$ cat src/rtl/ham_enc_sched.sv
// ham_enc_sched: round-robin scheduler sharing one Hamming(15,11) encoder, feeding a 2-entry output FIFO.
// Define HAM_ENC_SCHED_ERR_INJ_EN to add inj_en/inj_pos single-bit error injection on push.
module ham_15_11_encoder (
  input  logic [10:0] data,
  output logic [14:0] code
);
  logic p1, p2, p4, p8;
  assign p1 = ^{data[10], data[8], data[6], data[4], data[3], data[1], data[0]};
  assign p2 = ^{data[10], data[9], data[6], data[5], data[3], data[2], data[0]};
  assign p4 = ^{data[10], data[9], data[8], data[7], data[3], data[2], data[1]};
  assign p8 = ^data[10:4];
  assign code = {data[10:4], p8, data[3:1], p4, data[0], p2, p1};
endmodule

module ham_enc_sched #(
  parameter int NUM_REQ = 4,
  parameter int SRC_W = 2
) (
  input  logic                   clk,
  input  logic                   rst,
  input  logic [NUM_REQ-1:0]     req_valid,
  input  logic [11*NUM_REQ-1:0]  req_data,
  output logic [NUM_REQ-1:0]     req_ready,
  output logic                   out_valid,
  output logic [14:0]            out_code,
  output logic [SRC_W-1:0]       out_src,
  input  logic                   out_ready,
`ifdef HAM_ENC_SCHED_ERR_INJ_EN
  input  logic                   inj_en,
  input  logic [3:0]             inj_pos,
`endif
  output logic                   busy
);
  localparam logic [1:0] EMPTY = 2'd0, TWO = 2'd2;
  logic [1:0] count;
  logic [SRC_W-1:0] rr_ptr, gnt_idx, rr_next;
  logic [SRC_W:0] sum;
  logic [2*NUM_REQ-1:0] rot;
  logic gnt_any, push, pop, wr_ptr, rd_ptr;
  logic [10:0] enc_data;
  logic [14:0] enc_code, store_code;
  logic [14:0] mem_code [2];
  logic [SRC_W-1:0] mem_src [2];
  // Rotate so bit 0 is rr_ptr; the lowest set bit after rotation is the winner.
  always_comb begin
    rot = {req_valid, req_valid} >> rr_ptr;
    gnt_any = 1'b0;
    gnt_idx = '0;
    sum = '0;
    for (int k = NUM_REQ - 1; k >= 0; k--)
      if (rot[k]) begin
        gnt_any = 1'b1;
        sum = {1'b0, rr_ptr} + (SRC_W+1)'(k);
        gnt_idx = (sum >= (SRC_W+1)'(NUM_REQ)) ? SRC_W'(sum - (SRC_W+1)'(NUM_REQ)) : SRC_W'(sum);
      end
  end
  assign push = gnt_any && count != TWO;
  assign pop = out_valid && out_ready;
  assign req_ready = push ? NUM_REQ'(1) << gnt_idx : '0;
  assign rr_next = (gnt_idx == SRC_W'(NUM_REQ - 1)) ? '0 : gnt_idx + 1'b1;
  assign enc_data = 11'(req_data >> (11 * gnt_idx));
  ham_15_11_encoder u_enc (.data(enc_data), .code(enc_code));
`ifdef HAM_ENC_SCHED_ERR_INJ_EN
  assign store_code = enc_code ^ ((inj_en && inj_pos != 4'd15) ? 15'(1) << inj_pos : 15'd0);
`else
  assign store_code = enc_code;
`endif
  always_ff @(posedge clk) begin
    if (rst) begin
      count <= EMPTY;
      rr_ptr <= '0;
      wr_ptr <= 1'b0;
      rd_ptr <= 1'b0;
    end else begin
      if (push) begin
        wr_ptr <= ~wr_ptr;
        rr_ptr <= rr_next;
      end
      if (pop) rd_ptr <= ~rd_ptr;
      count <= count + {1'b0, push} - {1'b0, pop};
    end
  end
  always_ff @(posedge clk) begin
    if (!rst && push) begin
      mem_code[wr_ptr] <= store_code;
      mem_src[wr_ptr] <= gnt_idx;
    end
  end
  assign out_valid = count != EMPTY;
  assign busy = out_valid;
  assign out_code = mem_code[rd_ptr];
  assign out_src = mem_src[rd_ptr];
endmodule

$ cat config.mk
export PLATFORM = ihp-sg13g2
export DESIGN_NAME = ham_enc_sched
export DESIGN_NICKNAME = d
export VERILOG_FILES = /design/src/rtl/ham_enc_sched.sv
export SDC_FILE = /design/constraint.sdc
export NUM_CORES = 1
export LEC_CHECK = 0
export ABC_AREA = 1
export CAP_MARGIN = 20
export CORE_AREA = 22 22 223 146
export CTS_BUF_LIST = sg13g2_buf_8 sg13g2_buf_16
export DETAILED_ROUTE_END_ITERATION = 10
export DIE_AREA = 0 0 245 168
export DONT_BUFFER_PORTS = 1
export GPL_TIMING_DRIVEN = 1
export HOLD_SLACK_MARGIN = 0.02
export MAX_ROUTING_LAYER = Metal4
export SLEW_MARGIN = 0
export SYNTH_ARGS = -nofsm -noshare
export SYNTH_HDL_FRONTEND = slang
export SYNTH_SLANG_ARGS = --single-unit
$ cat constraint.sdc
create_clock -name clk -period 1.6 [get_ports clk]
set_input_delay 0.08 -clock clk [delete_from_list [all_inputs] [get_ports clk]]
set_output_delay 0.08 -clock clk [all_outputs]
set_load 0.005 [all_outputs]
==> flow_metrics.py, run 1 <==
metrics = {
    "clock_network": {
        "clk_latency_ps": 180,
        "cts_inserted_buffers": 9,
        "cts_tree": "built",
        "clockBufferDepth": 2,
        "h-tree-depth": 3,
        "cts_root_buf": "buf_8",
        "clk_pin_slew_ps": 30,
        "clkSinkCount": 41,
    },
    "sta": {
        "layout_setup_ws_ps": -270,
        "finalSetupViolCount": 12,
        "drv_fanout": 0,
        "tightestPinTransition_ps": 189,
        "rsz0062_at_grt": "true",
        "slew_viol_final": 0,
        "layout_min_cycle_time_ps": 1870,
        "hold_viol": 0,
        "slew_headroom": 0.924,
        "fin_crit_sh": 1.17,
        "fmax_mhz": 535,
        "skew_ps": 4.43,
    },
    "global_routing": {
        "grt_use_metal2": 0.107,
        "grtUsagemetal4": 0,
        "grt_pass1_vias": 3425,
        "grt_start_max_net_pins": 9,
        "metal3_usage": 0.0867,
        "grt_pass1_wl_um": 22200,
        "antenna_found_initial": 0,
        "grtUsageTotal": 0.0667,
        "overflow": 0,
        "busiest_layer": "Metal2",
    },
    "yosys": {
        "synth_area_um2": 6000,
        "synth_area_leaders": "dfrbpq_1, nand2_1, nand2_2",
        "synth-seq-area-share": 0.335,
        "synth_ff_type": "dfrbpq_1",
        "synth_top_cell_area_share": 0.335,
        "yosysMostFrequentCell": "nand2_1",
        "yosys-top-cells-count": "nand2_1, nor2_1, dfrbpq_1, nand2_2, inv_1",
        "synth.distinct_cells": 28,
        "yosysWarnings": 1,
        "synth_area_per_cell_um2": 12.7,
        "ys_seq_elements": 41,
        "yosysTopAreaCell": "dfrbpq_1",
        "synthCells": 472,
    },
    "drt": {
        "metal2_length_um": 7590,
        "drtIter0Drc": 142,
        "route.detailed.drc": 0,
        "routed-wl-metal4_um": 146,
        "wl_metal3_um": 7190,
        "viasPerCell": 5.22,
        "finalWirelength_um": 14900,
        "ant_nets": 0,
        "drt-wirelength-per-cell_um": 24.8,
        "route.vias.total": 3144,
        "firstDrtPassIters": 4,
    },
    "final_layout": {
        "drive_gt1_frac": 0.266,
        "nNetsFinal": 648,
        "diodes": 0,
        "syn_to_final_growth_pct": 24.1,
    },
    "die": {
        "ioPinCount": 74,
        "fp.dieW_um": 245,
        "die_height_um": 168,
        "row_count": 32,
        "die-area_um2": 41200,
        "core-area_um2": 24300,
        "taps": 0,
        "start_util": 0.247,
    },
    "job": {
        "maxCapViolCount": 0,
    },
    "hold_path": {
        "min_path_type": "in -> reg",
    },
    "outcome": {
        "failed_checks": "negative setup slack",
        "status": "complete, but fails checks",
    },
    "critical_path": {
        "worstSetupPathType": "reg -> reg",
        "crit_start": "rr_ptr[0]",
        "worstPathMaxFanout": 6,
        "regToRegEndpoint": "mem_code[1][7]",
        "required_ps": 1650,
        "timing.rr.start": "rr_ptr[0]",
        "start_kind": "flop",
        "end_kind": "flop",
        "crit_path_end": "mem_code[1][7]",
        "r2r_slack_ps": -270,
        "cp_data_arrival_time_ps": 1920,
        "ff2ff_path_depth": 16,
    },
    "place": {
        "port_buffers": 0,
        "dpl_worst_slack_ps": -314,
        "place_congestion": 0.630,
        "hpwl_um": 12300,
    },
}
-- stage by stage --
stage	area [um^2]	TNS, ps	std cells	hold slack [ps]	utilization
floorplan	6300	-283	512	268	-
global placement	6620	-2100	567	142	0.273
detailed placement	6620	-2270	567	142	0.273
CTS	7130	-2270	600	169	0.294
global route	7440	-5350	602	188	0.307
finish	7440	-2480	602	180	0.307
-- final cells by class --
cell class              count  area, um^2
clock buffers               9         212
multi-input cells         363        3550
fillers                  1659       16800
inverters                  44         261
repair buffers             97        1070
clock inverters             7        38.1
tie cells                  41         298
flip-flops and latches     41        2010
-- sequential cells by signal (all words and copies together), names as in the netlist, named ones only --
signal / flops
mem_code: 30
mem_src: 4
count: 2
rr_ptr: 2
rd_ptr: 1
wr_ptr: 1
-- worst max-delay path: stages, from the launching register on --
cell and delay (ps):
dfrbpq_2 240, buf_2 110, buf_1 100, nor2_1 90, nand3_1 140, nand2_2 80, buf_8 100, nor2_2 50
buf_4 80, nand2_2 30, nand2_2 60, nor2_2 150, xnor2_1 150, xnor2_1 130, nand2_2 50, nand3_1 140
nand2_1 50
-- metal layers --
metal   vias to the layer above  share of wire
Metal2                     1385           0.51
Metal3                       30           0.48
Metal5                        -              0
Metal1                     1729              -
Metal4                        0         0.0098
-- worst min-delay path by stage --
stage                  start               to  cells past startpoint
2_1_floorplan  mem_src[1][1]    mem_src[1][1]                      2
3_3_place_gp             rst           rd_ptr                      1
3_5_place_dp             rst        rr_ptr[1]                      1
4_1_cts            out_ready           rd_ptr                      3
5_1_grt                  rst  mem_code[0][13]                      4
6_report           out_ready           rd_ptr                      3
-- cells by family after synthesis --
family,Yosys count,share of synthesized area
xor gates and xnor gates,19,0.0460
buffers and inverters,67,0.106
muxes,17,0.0514
and+or+nand+nor,297,0.415
DFF,41,0.335
AOI/OAI and AO/OA,30,0.0454
other,1,0.00121
-- layout by cell type, fill, tap and decap left out, types with 4 or more instances in the layout --
| master | instances |
|---|---|
| nand2_1 | 90 |
| nand2_2 | 75 |
| buf_1 | 57 |
| inv_1 | 47 |
| nor2_1 | 41 |
| tiehi | 41 |
| dfrbpq_1 | 40 |
| nand3_1 | 37 |
| nor2_2 | 22 |
| buf_8 | 22 |
| a21oi_1 | 20 |
| buf_2 | 20 |
| nor3_1 | 18 |
| mux2_1 | 17 |
| xnor2_1 | 17 |
| o21ai_1 | 5 |
| a21oi_2 | 5 |
| buf_4 | 4 |
-- what timing repair did --
item | in CTS | in global routing
setup endpoints to repair | 12 | 33
hold buffers | 1 | 0
resized for setup | 31 | 54
pin swaps | 18 | 37
setup buffers | 17 | 5
hold endpoints to repair | 7 | 0
Power of run 1 is not shown: default switching activity piles up to over one toggle a cycle in this logic, so the estimate is an artifact.
==> inputs of run 2 (changes only) <==
Settings changed: ABC_AREA 1 to default, CORE_AREA 22 22 223 146 to 22 22 192 127, DIE_AREA 0 0 245 168 to 0 0 214 149.
==> flow_metrics.py, run 2 <==
metrics = {
    "global_routing": {
        "grtUsageTotal": 0.0527,
        "antenna_found_initial": 0,
        "overflow": 0,
        "grt_pass1_wl_um": 12400,
        "grt_pass1_vias": 1712,
        "grt_start_max_net_pins": 9,
    },
    "drt": {
        "route.detailed.drc": 0,
        "metal2_length_um": 4570,
        "drt-wirelength-per-cell_um": 32.7,
        "wl_metal3_um": 4220,
        "dr.max_layer_used": "Metal4",
        "routed-wl-metal4_um": 12,
        "route.vias.total": 1488,
        "finalWirelength_um": 8800,
        "drtIter0Drc": 49,
        "firstDrtPassIters": 4,
        "ant_nets": 0,
        "viasPerCell": 5.53,
    },
    "yosys": {
        "yosys-top-cells-count": "mux2_1, dfrbpq_1, xnor2_1",
        "synthMuxAreaShare": 0.322,
        "yosysTopAreaCell": "dfrbpq_1",
        "synth-seq-area-share": 0.473,
        "synth_compound_area_frac": 0.0282,
        "synth_area_um2": 4250,
        "yosysWarnings": 1,
        "yosysMostFrequentCell": "mux2_1",
        "synth.distinct_cells": 23,
        "synth_comb_area_leader": "multiplexers",
        "synthCells": 181,
        "synth_area_per_cell_um2": 23.5,
        "synth_area_leaders": "dfrbpq_1, mux2_1, mux4_1",
        "synth_top_cell_area_share": 0.473,
        "yosys.area_share.simple": 0.0602,
        "yosys.area_share.xor_xnor": 0.0718,
        "synth_ff_type": "dfrbpq_1",
        "ys_seq_elements": 41,
    },
    "die": {
        "fp.dieW_um": 214,
        "die-area_um2": 31900,
        "die_height_um": 149,
        "taps": 0,
        "core-area_um2": 17300,
        "start_util": 0.245,
        "ioPinCount": 74,
        "row_count": 27,
    },
    "final_layout": {
        "final_cell_mix": "mux2_1, tiehi, dfrbpq_1, buf_1, buf_8",
        "final_common_cell": "mux2_1",
        "final_core_util": 0.292,
        "instances_no_fill": 269,
        "regMostFlops": "mem_code",
        "largest_reg_flops": 30,
        "top_regs": "mem_code (30), mem_src (4)",
        "nNetsFinal": 315,
        "syn_to_final_growth_pct": 19.4,
        "drive_gt1_frac": 0.108,
        "diodes": 0,
    },
    "outcome": {
        "failed_checks": "negative setup slack",
        "status": "complete, but fails checks",
    },
    "place": {
        "dpl_worst_slack_ps": -140,
        "port_buffers": 0,
        "hpwl_um": 7410,
        "place_congestion": 0.658,
        "dpl.cell_count": 241,
    },
    "critical_path": {
        "path_buf_inv": 1,
        "worstSetupPathType": "reg -> reg",
        "start_kind": "flop",
        "cp_data_arrival_time_ps": 1720,
        "regToRegEndpoint": "mem_code[1][3]",
        "required_ps": 1660,
        "ff2ff_path_depth": 8,
        "crit_chain": "mux2_1 -> a221oi_1 -> buf_8 -> mux4_1 -> xor2_1 -> xnor2_1 -> xnor2_1 -> mux2_1",
        "end_kind": "flop",
        "cpPeakStageDelay_ps": 260,
        "worstPathMaxFanout": 7,
        "slowest_stage": "mux4_1",
        "r2r_slack_ps": -60,
        "timing.rr.start": "rr_ptr[1]",
        "crit_family": "multiplexers",
    },
    "clock_network": {
        "h-tree-depth": 3,
        "clockBufferDepth": 2,
        "clk_latency_ps": 180,
        "clkSinkCount": 41,
        "cts_tree": "built",
        "clk_pin_slew_ps": 30,
        "cts_inserted_buffers": 9,
        "cts_root_buf": "buf_8",
    },
    "hold_path": {
        "min_path_type": "in -> reg",
        "hold_end": "count[1]",
        "hold_depth": 2,
        "min_from": "out_ready",
    },
    "power_and_ir_drop": {
        "leakagePower_uw": 0.795,
        "powerDensity_nw_per_um2": 779,
        "ir_worst_vdd_mv": 6.69,
    },
    "sta": {
        "slew_viol_final": 0,
        "tightestPinTransition_ps": 403,
        "rsz0062_at_grt": "true",
        "drv_fanout": 0,
        "layout_setup_ws_ps": -60.9,
        "fmax_mhz": 602,
        "finalSetupTns_ps": -330,
        "finalSetupViolCount": 8,
        "slew_headroom": 0.839,
        "layout_min_cycle_time_ps": 1660,
        "fin_crit_sh": 1.04,
        "skew_ps": 2.91,
        "hold_viol": 0,
    },
    "job": {
        "maxCapViolCount": 0,
    },
}
[run 2: what timing repair did]
item,in CTS,in global routing
gates resized for setup,7,2
pin swaps,8,6
hold buffers,1,0
setup buffers,9,2
hold endpoints to repair,7,0
setup endpoints to repair,8,8
[run 2: worst max-delay path by stage]
stage	start	endpoint	slack (ps)	depth (start not counted)
3_3_place_gp	rr_ptr[1]	mem_code[0][3]	-110	11
3_5_place_dp	rr_ptr[1]	mem_code[0][0]	-140	11
5_1_grt	rr_ptr[1]	mem_code[0][3]	-160	9
6_report	rr_ptr[1]	mem_code[1][3]	-60	8
2_1_floorplan	rr_ptr[1]	mem_code[0][0]	50	8
4_1_cts	rr_ptr[1]	mem_code[1][3]	-60	9
[run 2: power by group]
group	switching [uW]	internal, uW
registers	136	1940
logic	472	692
clock network	281	426
[run 2: kinds of logic (layout without fill, tap and decap cells)]
logic type / after synthesis / in the layout
AO/OA/AOI/OAI: 12 / 12
XOR/XNOR: 21 / 21
buffers and inverters: 15 / 63
flip-flops: 41 / 41
multiplexers: 63 / 63
other: 1 / 41
AND/OR/NAND/NOR: 28 / 28
[run 2: worst register-to-register path: stages, from the launching register on]
cell and delay, ps:
dfrbpq_2 200, mux2_1 160, a221oi_1 180, buf_8 150, mux4_1 260, xor2_1 150, xnor2_1 180, xnor2_1 140
mux2_1 120
[run 2: metrics by stage]
stage               area [um^2]  total power (uW)  hold WS [ps]
detailed placement         4680              3240           140
finish                     5070              3950          58.6
floorplan                  4540              2940           227
global placement           4680              3210           140
CTS                        5040              3990          45.0
global route               5070              4160          43.8
[run 2: cell type report]
class	instances	area, um^2
repair buffers	43	437
clock inverters	7	38.1
tie cells	41	298
clock buffers	9	212
multi-input cells	124	2050
flip-flops and latches	41	2010
inverters	4	21.8
fillers	1147	12300
[run 2: layer usage]
metal | GRT usage | vias up
Metal4 | 0 | 0
Metal3 | 0.0684 | 6
Metal5 | - | -
Metal2 | 0.0847 | 659
Metal1 | - | 823
No activity file was read; power rests on OpenSTA's default activity.
==> inputs of run 3 (changes only) <==
Settings changed: CORE_AREA 22 22 192 127 to 22 22 142 175, DIE_AREA 0 0 214 149 to 0 0 164 197, SYNTH_HIERARCHICAL from default to 1.
==> flow_metrics.py, run 3 <==
metrics = {
    "power_and_ir_drop": {
        "clock_power_share": 0.176,
        "p_seq_frac": 0.518,
        "p_comb_frac": 0.306,
        "ir_worst_vdd_mv": 5.47,
        "finalPower_uw": 4070,
        "p_int_uw": 3140,
        "leakagePower_uw": 0.840,
        "swShare": 0.228,
        "power_switching_uw": 928,
        "powerDensity_nw_per_um2": 803,
    },
    "sta": {
        "layout_min_cycle_time_ps": 1610,
        "drv_fanout": 0,
        "skew_ps": 1.78,
        "fin_crit_sh": 1.01,
        "rsz0062_at_grt": "true",
        "finalSetupViolCount": 2,
        "slew_viol_final": 0,
        "hold_viol": 0,
        "tightestPinTransition_ps": 288,
        "fmax_mhz": 622,
        "finalSetupTns_ps": -17.2,
        "layout_setup_ws_ps": -8.89,
        "slew_headroom": 0.885,
    },
    "hold_path": {
        "min_path_type": "in -> reg",
        "min_from": "rst",
        "hold_depth": 2,
        "hold_end": "count[1]",
    },
    "final_layout": {
        "nNetsFinal": 312,
        "largest_reg_flops": 30,
        "final_common_cell": "mux2_1",
        "regMostFlops": "mem_code",
        "multi_input_area_um2": 2100,
        "drive_gt1_frac": 0.139,
        "seq_area_um2": 2010,
        "diodes": 0,
        "fin_area_um2": 5060,
        "final_cell_mix": "mux2_1, tiehi, dfrbpq_1, buf_1, xnor2_1",
        "top_regs": "mem_code (30), mem_src (4)",
        "n_fill_cell": 1209,
        "syn_to_final_growth_pct": 15.0,
    },
    "drt": {
        "drtIter0Drc": 51,
        "route.detailed.drc": 0,
        "route.vias.total": 1485,
        "drt-wirelength-per-cell_um": 34.9,
        "firstDrtPassIters": 4,
        "finalWirelength_um": 9280,
        "ant_nets": 0,
        "viasPerCell": 5.58,
    },
    "clock_network": {
        "cts_inserted_buffers": 9,
        "h-tree-depth": 3,
        "clkSinkCount": 41,
        "cts_root_buf": "buf_8",
        "cts_tree": "built",
        "clk_pin_slew_ps": 30,
        "clockBufferDepth": 2,
        "clk_latency_ps": 180,
    },
    "outcome": {
        "status": "complete, but fails checks",
        "failed_checks": "negative setup slack",
    },
    "global_routing": {
        "grtUsageTotal": 0.0550,
        "grt_start_max_net_pins": 9,
        "antenna_found_initial": 0,
        "grt_pass1_wl_um": 13100,
        "grt_pass1_vias": 1652,
        "overflow": 0,
    },
    "die": {
        "fp.dieW_um": 164,
        "die_height_um": 197,
        "row_count": 40,
        "start_util": 0.244,
        "taps": 0,
        "core-area_um2": 18100,
        "ioPinCount": 74,
        "die-area_um2": 32300,
    },
    "critical_path": {
        "cp_data_arrival_time_ps": 1670,
        "worstPathMaxFanout": 6,
        "r2r_slack_ps": -9,
        "ff2ff_path_depth": 11,
        "end_kind": "flop",
        "timing.rr.start": "rr_ptr[0]",
        "regToRegEndpoint": "mem_code[1][1]",
        "required_ps": 1660,
        "worstSetupPathType": "reg -> reg",
        "start_kind": "flop",
    },
    "yosys": {
        "synth_ff_type": "dfrbpq_1",
        "synth_area_um2": 4400,
        "yosys-top-cells-count": "mux2_1, dfrbpq_1, xnor2_1",
        "synth_area_leaders": "dfrbpq_1, mux2_1, mux4_1",
        "yosysMostFrequentCell": "mux2_1",
        "synthCells": 198,
        "ys_seq_elements": 41,
        "synth_area_per_cell_um2": 22.2,
        "synth_top_cell_area_share": 0.456,
        "synth-seq-area-share": 0.456,
        "synth.distinct_cells": 30,
        "yosysTopAreaCell": "dfrbpq_1",
        "yosysWarnings": 4,
    },
    "job": {
        "maxCapViolCount": 0,
    },
    "place": {
        "place_congestion": 0.718,
        "port_buffers": 0,
        "place_area_um2": 4710,
        "hpwl_um": 7700,
    },
}
[run 3: worst max-delay path: stages (launching register included)]
cell      delay, ps
dfrbpq_2        190
nor2b_2          40
or2_2           120
a22oi_1         100
buf_2           110
buf_8            90
mux4_1          260
buf_2           100
xor2_1          110
xnor2_1         110
xnor2_1         120
mux2_2          140
[run 3: final cells by class]
class	count	share of cell area
clock buffers	9	0.0419
clock inverters	7	0.00753
inverters	5	0.00538
multi-input cells	126	0.415
flip-flops and latches	41	0.397
tie cells	41	0.0588
repair buffers	37	0.0735
[run 3: kinds of logic after synthesis]
family          synth area share
buf+inv                   0.0664
flops                      0.456
xor+xnor                  0.0725
other cells              0.00165
simple gates              0.0614
mux                        0.308
compound gates            0.0334
[run 3: repair_timing]
item	CTS	global route
hold buffers	1	0
pin swaps	7	3
gates resized for setup	8	4
hold endpoints to repair	4	0
endpoints found under the setup margin	8	8
setup buffers	3	1
[run 3: how the worst max path moves through the flow]
stage,startpoint,endpoint
2_1_floorplan,rr_ptr[0],mem_code[1][3]
3_3_place_gp,rr_ptr[0],mem_code[1][0]
6_report,rr_ptr[0],mem_code[1][1]
4_1_cts,rr_ptr[0],mem_code[1][1]
3_5_place_dp,rr_ptr[1],mem_code[1][1]
5_1_grt,rr_ptr[0],mem_code[1][1]
[run 3: stage by stage]
step | instances | hold WS (ps) | setup WS (ps) | util
2_1_floorplan | 238 | 133 | 22.5 | -
3_3_place_gp | 245 | 143 | -26.5 | 0.261
3_5_place_dp | 245 | 142 | -62.7 | 0.261
4_1_cts | 265 | 60.3 | -39.0 | 0.278
5_1_grt | 266 | 57.8 | -137 | 0.280
6_report | 266 | 61.4 | -8.89 | 0.280
[run 3: per-layer routing]
metal | up-vias | wire length (um) | track usage | part of all wire
Metal2 | 649 | 4860 | 0.0975 | 0.52
Metal3 | 14 | 4360 | 0.0647 | 0.47
Metal4 | 0 | 60 | 0 | 0.0065
Metal5 | - | 0 | - | 0
Metal1 | 822 | - | - | -
[run 3: power by group through the flow]
stage / Sequential, uW / Clock [uW] / Combinational, uW
6_report: 2100 / 717 / 1240
4_1_cts: 2110 / 730 / 1270
3_5_place_dp: 2120 / 0 / 1240
2_1_floorplan: 2060 / 0 / 1090
5_1_grt: 2140 / 772 / 1370
3_3_place_gp: 2110 / 0 / 1230
